--- src/rtl/herring_clock_gen.sv ---
// PHI2 generator and CPU reset sequencer for the Herring 6502 board.
// Stretches the high phase for the ACIA/VIA window and parks the clock low for single-step.
module herring_clock_gen #(
   parameter int DIV_LOW      = 4,
   parameter int DIV_HIGH     = 4,
   parameter int IO_WAIT      = 8,
   parameter int RESET_CYCLES = 16
) (
   input  logic       clk_src,
   input  logic       reset_n,
   input  logic [5:0] address,
   input  logic       step_mode,
   input  logic       step_req,
   output logic       cpu_clk_in,
   output logic       cpu_resb,
   output logic       halted
);

   typedef enum logic [1:0] {
      ST_LOW     = 2'd0,
      ST_HIGH    = 2'd1,
      ST_STRETCH = 2'd2,
      ST_HALT    = 2'd3
   } state_t;

   localparam int           IO_LAST_I  = (IO_WAIT > 0) ? IO_WAIT - 1 : 0;
   localparam logic [7:0]   LOW_LAST   = 8'(DIV_LOW - 1);
   localparam logic [7:0]   HIGH_LAST  = 8'(DIV_HIGH - 1);
   localparam logic [7:0]   IO_LAST    = 8'(IO_LAST_I);
   localparam logic [15:0]  RST_TARGET = 16'(RESET_CYCLES);
   localparam logic         STRETCH_EN = (IO_WAIT > 0);

   state_t      state_q, state_d;
   logic [7:0]  cnt_q, cnt_d;
   logic [15:0] rst_cnt_q, rst_cnt_d;
   logic        io_sel_q, io_sel_d;
   logic        clk_q, clk_d;
   logic        resb_q, resb_d;
   logic        halted_q, halted_d;
   logic        mode_s1_q, mode_s1_d, mode_s2_q, mode_s2_d;
   logic        req_s1_q, req_s1_d, req_s2_q, req_s2_d, req_prev_q, req_prev_d;
   logic        io_hit_s, step_edge_s, step_mode_s, fall_s;

   // Next-state logic: phase counter, FSM, reset sequencer and synchronisers
   always_comb begin
      io_hit_s    = ((address & 6'b111110) == 6'b100000);
      step_mode_s = mode_s2_q;
      step_edge_s = req_s2_q & ~req_prev_q;

      mode_s1_d   = step_mode;
      mode_s2_d   = mode_s1_q;
      req_s1_d    = step_req;
      req_s2_d    = req_s1_q;
      req_prev_d  = req_s2_q;

      state_d     = state_q;
      cnt_d       = cnt_q;
      io_sel_d    = io_sel_q;
      rst_cnt_d   = rst_cnt_q;
      resb_d      = resb_q;
      fall_s      = 1'b0;

      case (state_q)
         ST_LOW: begin
            if (cnt_q == LOW_LAST) begin
               cnt_d = 8'd0;
               // Single-step only takes over once the CPU has had its reset clocks
               if (step_mode_s && resb_q) begin
                  state_d = ST_HALT;
               end else begin
                  state_d  = ST_HIGH;
                  io_sel_d = io_hit_s;
               end
            end else begin
               cnt_d = cnt_q + 8'd1;
            end
         end
         ST_HIGH: begin
            if (cnt_q == HIGH_LAST) begin
               cnt_d = 8'd0;
               if (io_sel_q && STRETCH_EN) begin
                  state_d = ST_STRETCH;
               end else begin
                  state_d = ST_LOW;
                  fall_s  = 1'b1;
               end
            end else begin
               cnt_d = cnt_q + 8'd1;
            end
         end
         ST_STRETCH: begin
            if (cnt_q == IO_LAST) begin
               cnt_d   = 8'd0;
               state_d = ST_LOW;
               fall_s  = 1'b1;
            end else begin
               cnt_d = cnt_q + 8'd1;
            end
         end
         ST_HALT: begin
            cnt_d = 8'd0;
            if (step_edge_s || !step_mode_s) begin
               state_d  = ST_HIGH;
               io_sel_d = io_hit_s;
            end else begin
               state_d = ST_HALT;
            end
         end
         default: begin
            state_d = ST_LOW;
            cnt_d   = 8'd0;
         end
      endcase

      // Count completed CPU periods; counting stops once RESB is released
      if (fall_s && !resb_q) begin
         rst_cnt_d = rst_cnt_q + 16'd1;
         resb_d    = ((rst_cnt_q + 16'd1) == RST_TARGET);
      end else begin
         rst_cnt_d = rst_cnt_q;
      end

      clk_d    = (state_d == ST_HIGH) || (state_d == ST_STRETCH);
      halted_d = (state_d == ST_HALT);
   end

   // State and output registers with asynchronous board reset
   always_ff @(posedge clk_src or negedge reset_n) begin
      if (!reset_n) begin
         state_q    <= ST_LOW;
         cnt_q      <= 8'd0;
         rst_cnt_q  <= 16'd0;
         io_sel_q   <= 1'b0;
         clk_q      <= 1'b0;
         resb_q     <= 1'b0;
         halted_q   <= 1'b0;
         mode_s1_q  <= 1'b0;
         mode_s2_q  <= 1'b0;
         req_s1_q   <= 1'b0;
         req_s2_q   <= 1'b0;
         req_prev_q <= 1'b0;
      end else begin
         state_q    <= state_d;
         cnt_q      <= cnt_d;
         rst_cnt_q  <= rst_cnt_d;
         io_sel_q   <= io_sel_d;
         clk_q      <= clk_d;
         resb_q     <= resb_d;
         halted_q   <= halted_d;
         mode_s1_q  <= mode_s1_d;
         mode_s2_q  <= mode_s2_d;
         req_s1_q   <= req_s1_d;
         req_s2_q   <= req_s2_d;
         req_prev_q <= req_prev_d;
      end
   end

   assign cpu_clk_in = clk_q;
   assign cpu_resb   = resb_q;
   assign halted     = halted_q;

endmodule

--- config.mk ---
export PLATFORM = ihp-sg13g2
export DESIGN_NAME = herring_clock_gen
export DESIGN_NICKNAME = d
export VERILOG_FILES = /design/src/rtl/herring_clock_gen.sv
export SDC_FILE = /design/constraint.sdc
export NUM_CORES = 1
export LEC_CHECK = 0
export BUFFER_PORTS_ARGS = -buffer_cell sg13g2_buf_2
export CAP_MARGIN = 20
export CELL_PAD_IN_SITES_DETAIL_PLACEMENT = 1
export CELL_PAD_IN_SITES_GLOBAL_PLACEMENT = 2
export CORE_MARGIN = 24
export CORE_UTILIZATION = 25
export DETAILED_ROUTE_END_ITERATION = 8
export PLACE_DENSITY = 0.63
export SYNTH_ARGS = -nofsm -noshare
export SYNTH_HDL_FRONTEND = slang
export SYNTH_SLANG_ARGS = --single-unit
export TNS_END_PERCENT = 100
--- constraint.sdc ---
create_clock -name clk_src -period 3 [get_ports clk_src]
set_input_delay 0 -clock clk_src [delete_from_list [all_inputs] [get_ports clk_src]]
set_output_delay 0 -clock clk_src [all_outputs]
set_load 0.01 [all_outputs]
[Word-level counts from Yosys, hierarchy flattened]
Cells that the tools add are included.
Storage, ports and cells
  bits of input ports: 10
  word-level logic and storage cells: 57
  register bits: 35
  output and inout bits: 3
Operators by class
  reductions and logical operators: 10
  equality and inequality tests: 13
  add/subtract/negate cells: 2
  multiplexer cells: 18
  bitwise gates (word level): 2
Operators with widths (number)
  8-bit one-hot mux with 3 select lines: 1
  16-bit by 1-bit adder with 16-bit output, second input constant: 1
  16-bit by 5-bit == test with 1-bit output, second input constant: 1
  8-bit two-way mux: 2
  2-bit two-way mux: 6
  8-bit by 1-bit adder with 8-bit output, second input constant: 1
  2-bit == test, second input constant: 4
  8-bit by 2-bit == test with 1-bit output, second input constant: 1
  8-bit by 3-bit == test with 1-bit output, second input constant: 1
  2-bit one-hot mux with 4 select lines: 1
  1-bit two-way mux: 6
  2-bit != test, second input constant: 3
  5-bit == test, second input constant: 1
  2-bit by 1-bit == test with 1-bit output, second input constant: 2
  1-bit one-hot mux with 2 select lines: 2
  4-bit AND reduction: 1
  1-bit logical AND: 2
  1-bit logical NOT: 2
  2-bit logical NOT: 1
  1-bit logical OR: 2
  2-bit nonzero test: 1
  2-bit OR reduction: 1
  1-bit bitwise AND: 1
  1-bit NOT: 1

[Longest topological paths before layout]
Gate-level depths: netlist of run 1.
  word-level depth: 7
  gate-level depth with buffers: 6

[Worst setup path after synthesis of run 1]
OpenSTA, ideal clock, no wires.
  kind: reg-to-reg
  from: reg cnt_q[3]
  to: reg rst_cnt_q[14]
  stages on the path, launching flop included: 7
  buffers on the path: 1
  library setup time: 0.122 ns
  setup slack: 1.762 ns
  data arrival time: 1.116 ns
  data required time: 2.878 ns
  period minus slack after synthesis: 1.238 ns
  cell sequence: dfrbpq_1 or3_1 or4_1 buf_4 nor4_2 nand4_1 xnor2_1
On the way
  longest elaborated chain between the ends: 4
  elaborated cells on any way between the ends: 6
RTL lines
  start, declared: RTL line 34  | logic [7:0] cnt_q, cnt_d;
  start signal, assigned: RTL line 144  | cnt_q <= cnt_d;
  8-bit by 3-bit == test with 1-bit output / 8-bit by 2-bit == test with 1-bit output (equally long branches): RTL line 92, 79
  1-bit two-way mux, on equally long branches: RTL line 92, 79
  1-bit one-hot mux with 2 select lines *: RTL line 63  | case (state_q)
  1-bit logical AND *: RTL line 116  | if (fall_s && !resb_q) begin
  end signal, assigned: RTL line 145  | rst_cnt_q <= rst_cnt_d;
  end, declared: RTL line 35  | logic [15:0] rst_cnt_q, rst_cnt_d;
Mark *: on every way between the ends. The rest lies on a longest branch, timed or not.
A chain may end at the register's enable or synchronous reset.

[Worst setup path after layout of run 1]
Ends and elaborated chain as after synthesis.

==> results.md, run 1 <==
- Cts hold-fix bufs: 2
- Starting Density: 26.4%
- Slew Viols, Final: 0
- First-pass GRT wire length: 7250 um
- # Taps: 0
- Mux cell area share after synthesis: 1.26%
- Metal2 wire length: 2540 um
- Setup Skew: 4.72 ps
- Post-Syn Area per Cell: 20.1 um^2
- Cell Chain, Critical Path: or3_1 > or4_1 > nor4_2 > nand4_1 > xnor2_1
- Critical path fanouts, max: 7
- Worst path arrival time: 1510 ps
- GR Metal2 Demand/Resource: 7.05%
- DP Area: 3000 um^2
- Die height: 155 um
- Mapped Nets: 153
- Antenna cells: 0
- Core ar.: 10,900 um^2
- CP max stage cell: nor4_2
- Routed length on Metal4: 38 um
- Via count: 1,070
- # DRC: 0
- Post_cts resized: 0
- GRT overflow: 0
- Share of post-route cells with drive strength above 1: 13.3%
- RSZ-0062 raised after global routing: false
- Metal3 wire length: 1840 um
- Vias per std cell: 6.18
- Post-CTS Setup Bufs: 0
- Warnings, synthesis: 1
- Post-layout util: 29.2%
- Max incr delay on CP: 330 ps
- Number of global-route vias before repair: 1,210
- GR Util All Layers: 2.76%
- Syn Std Cell Area: 2880 um^2
- Initial antenna violation count: 0
- Commonest cells in the netlist: 35 x dfrbpq_1, 16 x xnor2_1, 12 x nand2_1, 11 x nor2_1, 8 x nand3_1
- Largest family of logic cells by synthesized area: simple AND/OR/NAND/NOR gates
- Worst setup EP type: register
- Final #Nets: 180
- WP data required: 3110 ps
- Fmax: 710 MHz
- Pre-Repair DR Iteration Count: 4
- Power Total: 0.00121 W
- Crit Path Class: register to register
- Max clock buf depth: 2
- Final Hold Vio Count: 0
- Routability Congestion: 0.468
- Final ANT Viol Nets: 0
- Final setup fails: 0
- Synth top area share: 59.5%
- Initial DRC Count: 29
- Max cap viols: 0
- Largest net degree at the start of global routing: 9
- Ranking of synthesized cells by area: dfrbpq_1 60%, xnor2_1 8.1%, xor2_1 3.5%
- Compound-Gate Fraction of Synth Area: 3.71%
- Die X: 155 um
- XOR/XNOR Fraction of Synth Area: 11.6%
- WL/cell: 25.5 um
- Total clock sinks: 35
- Slew @ Worst Pin: 334 ps
- Most common cell in the synthesized netlist: dfrbpq_1
- Root Buffer Master: buf_4
- I/O Pins: 13
- GR Util Metal4: 0%
- CTS tree: done
- Area Overhead vs Synth: 10.6%
- Fin crit share: 46.9%
- Critical path's top delay family: simple AND/OR/NAND/NOR gates
- Peak-usage layer in the global routing report: Metal2
- Min Tclk post-route: 1410 ps
- Buf/Inv on CP: 0
- Leading area contributor after synthesis: dfrbpq_1
- DRT Wirelength: 4420 um
- Clock Latency Late Sink: 220 ps
- Min Hold Slack: 20.0 ps
- Simple-gate share of the synthesized area: 22.4%
- Pleak: 483 nW
- DP Wirelength: 3220 um
- Status: completed
- Rows: 27
- Final instance area: 3190 um^2
- Die area: 24,100 um^2
- Sum Neg Setup Slack: 0 ps
- Port bufs: 11
- Slew Limit Headroom: 86.7%
- Tightest Hold Check Type: primary input to async pin
- Peak VDD IR: 2.83 mV
- Cts bufs inserted: 9
- GRT Metal3 Usage: 4.31%
- Max-fanout violation count: 0
- Startpoint type of the worst setup path: register
- Seq/Total Area, Yosys: 59.5%
- Number of unique standard cell types used by synthesis: 28
- Synth Flop Type: dfrbpq_1
- Clock transition at the registers of the reported paths: 40 ps
- Power per Cell Area: 380 nW/um^2
- Mapped Cells: 143
- H-tree level count: 3
- Flops & latches, synth: 35
==> cells in the final DEF (no fill, tap or decap), types with 2 or more instances in the layout <==
cell type,instances
and3_1,3
dlygate4sd3_1,2
a22oi_1,2
or4_1,2
nand4_1,5
and4_1,2
mux2_1,2
dfrbpq_1,35
o21ai_1,5
buf_2,11
inv_1,8
buf_1,6
nand3_1,8
nor3_1,5
buf_4,9
nor2_1,11
xnor2_1,16
a21oi_1,3
nand2_1,12
nor4_1,3
nor2b_1,3
nor4_2,2
and2_1,5
xor2_1,7
==> stage by stage <==
stage               setup WS, ps  instances
finish                      1590        173
CTS                         1570        173
global route                1450        173
detailed placement          1560        157
global placement            1600        157
floorplan                   1760        143
==> registers in the layout, indices dropped and copies added, names as in the netlist <==
| name | cells |
|---|---|
| cnt_q | 8 |
| cpu_clk_in | 1 |
| cpu_resb | 1 |
| halted | 1 |
| io_sel_q | 1 |
| mode_s1_q | 1 |
| mode_s2_q | 1 |
| req_prev_d | 1 |
| req_prev_q | 1 |
| req_s1_q | 1 |
| rst_cnt_q | 16 |
| state_q | 2 |
==> routing by layer <==
metal	up-vias	part of all wire (%)
Metal5	-	0
Metal4	0	0.86
Metal3	3	42
Metal2	488	57
Metal1	579	-
==> power by group <==
part / total [W] / internal [W] / switching (W)
Clock: 0.000224 / 0.000115 / 0.000109
Combinational: 0.000182 / 0.0000891 / 0.0000928
Sequential: 0.000804 / 0.000749 / 0.0000545
==> cells by family (layout without fill, tap and decap cells) <==
logic type      Yosys count  after routing
xor+xnor                 23             23
compound gates           11             11
buf+inv                   6             36
simple gates             66             66
mux                       2              2
flops                    35             35
==> path summary, 6_finish.rpt <==
| kind | start | endpoint | slack (ps) | cells after the start |
|---|---|---|---|---|
| setup reg to reg | cnt_q[3] | rst_cnt_q[14] | 1590 | 5 |
| min in group clk_src | address[5] | io_sel_q | 40 | 3 |
| hold / removal | reset_n | rst_cnt_q[0] | 20 | 1 |
| setup / recovery | cnt_q[3] | rst_cnt_q[14] | 1590 | 5 |
| hold reg to reg | mode_s1_q | mode_s2_q | 200 | 0 |
| max in group asynchronous | reset_n | cnt_q[0] | 2440 | 3 |
==> final cells by class <==
| class | instances | area (um^2) |
|---|---|---|
| Fill cell | 776 | 7740 |
| Timing Repair Buffer | 19 | 176 |
| Sequential cell | 35 | 1710 |
| Clock inverter | 5 | 27.2 |
| Clock buffer | 9 | 131 |
| Multi-Input combinational cell | 102 | 1120 |
| Inverter | 3 | 16.3 |
No activity file was read; power rests on OpenSTA's default activity.
==> run 2, diff against run 1 <==
- ABC_AREA: unset -> 1
- PLACE_DENSITY: 0.63 -> 0.66
- clock period: 3 -> 1.3 ns (I/O delays scaled with it)
==> results.md, run 2 <==
- Max clock buf depth: 2
- GR Util All Layers: 3.07%
- Worst setup EP type: register
- Fmax: 693 MHz
- Core ar.: 11,700 um^2
- Largest regs: rst_cnt_q: 16 flops, cnt_q: 8 flops, state_q: 2 flops
- Critical path fanouts, max: 3
- Worst path arrival time: 1550 ps
- Post-Syn Area per Cell: 16.1 um^2
- WP data required: 1410 ps
- Final setup fails: 4
- Mapped Cells: 190
- Fin crit share: 111%
- Final ANT Viol Nets: 0
- Max-fanout violation count: 0
- Setup Skew: 3.82 ps
- RSZ-0062 raised after global routing: true
- Crit Path Class: register to register
- CP max stage cell: dfrbpq_2
- DRT Wirelength: 5360 um
- Pleak: 479 nW
- Die area: 25,100 um^2
- Cts bufs inserted: 9
- Most frequent cells in the layout: 49 x buf_1, 33 x dfrbpq_1, 28 x nand2_1, 28 x inv_1, 24 x nor2_1
- # DRC: 0
- H-tree level count: 3
- Clock transition at the registers of the reported paths: 40 ps
- Min Hold Slack: 197 ps
- Most common cell after layout, fill and taps aside: buf_1
- Number of global-route vias before repair: 1,578
- Total clock sinks: 35
- CTS tree: done
- Largest reg by FF count: rst_cnt_q
- Seq/Total Area, Yosys: 56.2%
- Max incr delay on CP: 190 ps
- Routability Congestion: 0.476
- Share of post-route cells with drive strength above 1: 15.6%
- Antenna cells: 0
- Min Tclk post-route: 1440 ps
- Port bufs: 11
- Sum Neg Setup Slack: -303 ps
- Cell Chain, Critical Path: nand2_2 > nor2_2 > nand4_1 > nor3_2 > nand3_1 > nor3_2 > nand3_1 > xnor2_1 > nand3_1 > nand2_1
- Initial DRC Count: 43
- Clock Latency Late Sink: 220 ps
- Slew Limit Headroom: 92.8%
- Pre-Repair DR Iteration Count: 2
- Final Hold Vio Count: 0
- Fill cell count: 863
- Startpoint type of the worst setup path: register
- WL/cell: 19.4 um
- First-pass GRT wire length: 8910 um
- Tightest Hold Check Type: register to register
- Final #Nets: 283
- Slew @ Worst Pin: 180 ps
- Rows: 28
- Starting Density: 26.1%
- Failing checks: setup timing
- Power per Cell Area: 835 nW/um^2
- Max cap viols: 0
- GRT overflow: 0
- I/O Pins: 13
- Vias per std cell: 5.16
- Root Buffer Master: buf_4
- Setup WS post-layout: -143 ps
- Synth top area share: 56.2%
- Max reg flops: 16
- Die height: 159 um
- Syn Std Cell Area: 3050 um^2
- Commonest cells in the netlist: 35 x dfrbpq_1, 29 x nand2_1, 27 x nor2_1, 24 x inv_1, 13 x nand3_1
- Most common cell in the synthesized netlist: dfrbpq_1
- Area Overhead vs Synth: 27.1%
- Largest net degree at the start of global routing: 9
- Peak VDD IR: 6.05 mV
- DP Wirelength: 4080 um
- Initial antenna violation count: 0
- Flops & latches, synth: 35
- Status: finished with violations
- Die X: 159 um
- Mapped Nets: 200
- Ranking of synthesized cells by area: dfrbpq_1 56%, nand2_1 6.9%, nor2_1 6.4%
- Warnings, synthesis: 1
- Critical path's most frequent cell: nand3_1
- Leading area contributor after synthesis: dfrbpq_1
- Synth Flop Type: dfrbpq_1
- # Taps: 0
- Number of unique standard cell types used by synthesis: 22
- Slew Viols, Final: 0
- Via count: 1,423
[run 2: worst max-delay path, delay by kind of cell, from the launching register on]
family	cells	cell delay [ps]
DFF	1	190
and+or+nand+nor	9	1010
xor gates and xnor gates	1	140
[run 2: logic make-up (layout without fill, tap and decap cells)]
logic type	after synthesis	after routing	share of synthesized area, %
AO/OA/AOI/OAI	21	21	6.71
XOR/XNOR	11	11	5.23
AND/OR/NAND/NOR	98	98	27.0
flip-flops	35	35	56.2
multiplexers	1	1	0.594
buffers and inverters	24	110	4.28
[run 2: final timing paths]
path,from,endpoint,slack (ps),cells after the start
setup / recovery,rst_cnt_q[2],cpu_resb,-140,10
hold / removal,req_s1_q,req_prev_d,200,0
setup reg to reg,rst_cnt_q[2],cpu_resb,-140,10
hold reg to reg,req_s1_q,req_prev_d,200,0
max in group asynchronous,reset_n,io_sel_q,500,4
min in group asynchronous,reset_n,rst_cnt_q[10],360,2
[run 2: metal layers]
layer   up-vias  wire [um]  track usage, %
Metal1      821          -               -
Metal2      598       2960            7.06
Metal3        4       2390            5.39
Metal4        0         13               0
Metal5        -          0               0
[run 2: repair_timing]
action / CTS / global route
gates resized for setup: 0 / 14
setup buffers: 3 / 2
hold buffers: 4 / 2
setup endpoints to repair: 5 / 13
hold endpoints to repair: 8 / 1
pin swaps: 0 / 1
[run 2: layout make-up]
class                      count  area (um^2)  share of cell area (%)
clock buffer                   9          131                    3.37
clock inverter                 5         27.2                   0.701
multi-input combinational    131         1240                    32.1
sequential                    35         1720                    44.3
timing repair buffer          72          628                    16.2
inverter                      24          132                    3.41
[run 2: where the power goes]
part | total (W) | switching [W] | internal (W)
logic | 0.000757 | 0.000403 | 0.000354
clock network | 0.000521 | 0.000255 | 0.000265
registers | 0.00196 | 0.000113 | 0.00185
total | 0.00324 | 0.000771 | 0.00247
[run 2: stage by stage]
stage | setup WS (ps) | instance area [um^2] | power (W) | utilization [%] | instances
2_1_floorplan | -27.7 | 3050 | 0.00239 | - | 190
3_3_place_gp | -94.5 | 3530 | 0.00268 | 30.2 | 251
3_5_place_dp | -108 | 3530 | 0.00268 | 30.2 | 251
4_1_cts | -121 | 3770 | 0.00324 | 32.3 | 272
5_1_grt | -301 | 3880 | 0.00345 | 33.2 | 276
6_report | -143 | 3880 | 0.00324 | 33.2 | 276
==> run 3, diff against run 2 <==
- MAX_ROUTING_LAYER: unset -> Metal4
==> results.md, run 3 (synthesized netlist as in run 2, its figures left out) <==
- Status: finished with violations
- Failing checks: setup timing
- Area Overhead vs Synth: 27.1%
- RSZ-0062 raised after global routing: true
- Routed length on Metal4: 0 um
- Max-fanout violation count: 0
- Slew Viols, Final: 0
- Die X: 159 um
- Startpoint type of the worst setup path: register
- Antenna cells: 0
- H-tree level count: 3
- Setup WS post-layout: -144 ps
- WL/cell: 19.5 um
- Pre-Repair DR Iteration Count: 4
- Max clock buf depth: 2
- Fill cell count: 863
- Via count: 1,418
- Slew @ Worst Pin: 187 ps
- Setup Skew: 3.93 ps
- Most common cell after layout, fill and taps aside: buf_1
- CTS tree: done
- DR top layer: Metal3
- # DRC: 0
- Tightest Hold Check Type: register to register
- Worst path arrival time: 1550 ps
- Largest regs: rst_cnt_q: 16 flops, cnt_q: 8 flops, state_q: 2 flops
- Initial antenna violation count: 0
- GRT overflow: 0
- Slew Limit Headroom: 92.6%
- Max incr delay on CP: 190 ps
- Critical path's top delay family: simple AND/OR/NAND/NOR gates
- Largest reg by FF count: rst_cnt_q
- Port bufs: 11
- Crit Path Class: register to register
- Cell Chain, Critical Path: nand2_2 > nor2_2 > nand4_1 > nor3_2 > nand3_1 > nor3_2 > nand3_1 > xnor2_1 > nand3_1 > nand2_1
- Max cap viols: 0
- Core ar.: 11,700 um^2
- Rows: 28
- CP max stage cell: dfrbpq_2
- Peak VDD IR: 6.07 mV
- Routability Congestion: 0.584
- Final #Nets: 283
- First-pass GRT wire length: 8920 um
- Cell Count Post-Placement: 251
- Final ANT Viol Nets: 0
- Buf/Inv on CP: 0
- Die height: 159 um
- Power per Cell Area: 836 nW/um^2
- Most frequent cells in the layout: 49 x buf_1, 33 x dfrbpq_1, 28 x nand2_1, 28 x inv_1, 24 x nor2_1
- Largest net degree at the start of global routing: 9
- Metal3 wire length: 2400 um
- Place WS: -108 ps
- Share of post-route cells with drive strength above 1: 15.6%
- Max reg flops: 16
- Sum Neg Setup Slack: -296 ps
- Cts bufs inserted: 9
- DRT Wirelength: 5380 um
- GR Util All Layers: 4.26%
- Initial DRC Count: 34
- DP Wirelength: 4080 um
- Fin crit share: 111%
- Total clock sinks: 35
- Fmax: 693 MHz
- Die area: 25,100 um^2
- Final Hold Vio Count: 0
- Metal2 wire length: 2980 um
- Post-route insts no fill: 276
- Number of global-route vias before repair: 1,594
- Critical path fanouts, max: 3
- Pleak: 479 nW
- Min Hold Slack: 197 ps
- Vias per std cell: 5.14
- # Taps: 0
- Root Buffer Master: buf_4
- Critical path's most frequent cell: nand3_1
- I/O Pins: 13
- WP data required: 1410 ps
- Starting Density: 26.1%
- Final setup fails: 4
- Min Tclk post-route: 1440 ps
- Worst setup EP type: register
- Clock transition at the registers of the reported paths: 40 ps
- Clock Latency Late Sink: 220 ps
run 3: cell counts in the layout (fill, tap and decap cells not counted):
No cell type changed its count.
run 3: final timing paths:
kind	from	endpoint	slack (ps)	cells after the start
min reg2reg	req_s1_q	req_prev_d	200	0
max reg2reg	rst_cnt_q[2]	cpu_resb	-140	10
max	rst_cnt_q[2]	cpu_resb	-140	10
min in group asynchronous	reset_n	rst_cnt_q[10]	360	2
min	req_s1_q	req_prev_d	200	0
max in group asynchronous	reset_n	cnt_q[7]	500	4
run 3: where the power goes:
| group | switching (W) | total, W | internal [W] |
|---|---|---|---|
| clock network | 0.000256 | 0.000521 | 0.000265 |
| registers | 0.000114 | 0.00197 | 0.00185 |
| logic | 0.000403 | 0.000757 | 0.000354 |
run 3: routing by layer:
| metal | vias up | global-route usage (%) |
|---|---|---|
| Metal1 | 819 | - |
| Metal4 | 0 | 0 |
| Metal3 | 0 | 5.39 |
| Metal5 | - | - |
| Metal2 | 599 | 7.06 |
run 3: layout make-up:
class | instances | area (um^2) | share of cell area (%)
clock inverters | 5 | 27.2 | 0.701
inverters | 24 | 132 | 3.41
clock buffers | 9 | 131 | 3.37
repair buffers | 72 | 628 | 16.2
flip-flops and latches | 35 | 1720 | 44.3
multi-input cells | 131 | 1240 | 32.1
run 3: what timing repair did:
item,4_1_cts,5_1_grt
setup endpoints to repair,5,13
hold endpoints to repair,8,1
hold buffers,4,2
setup buffers,3,2
gates resized for setup,0,14
pin swaps,0,1
run 3: through the flow:
stage	cell area, um^2	total power (W)	util (%)
2_1_floorplan	3050	0.00239	-
3_3_place_gp	3530	0.00268	30.2
3_5_place_dp	3530	0.00268	30.2
4_1_cts	3770	0.00324	32.3
5_1_grt	3880	0.00345	33.2
6_report	3880	0.00324	33.2
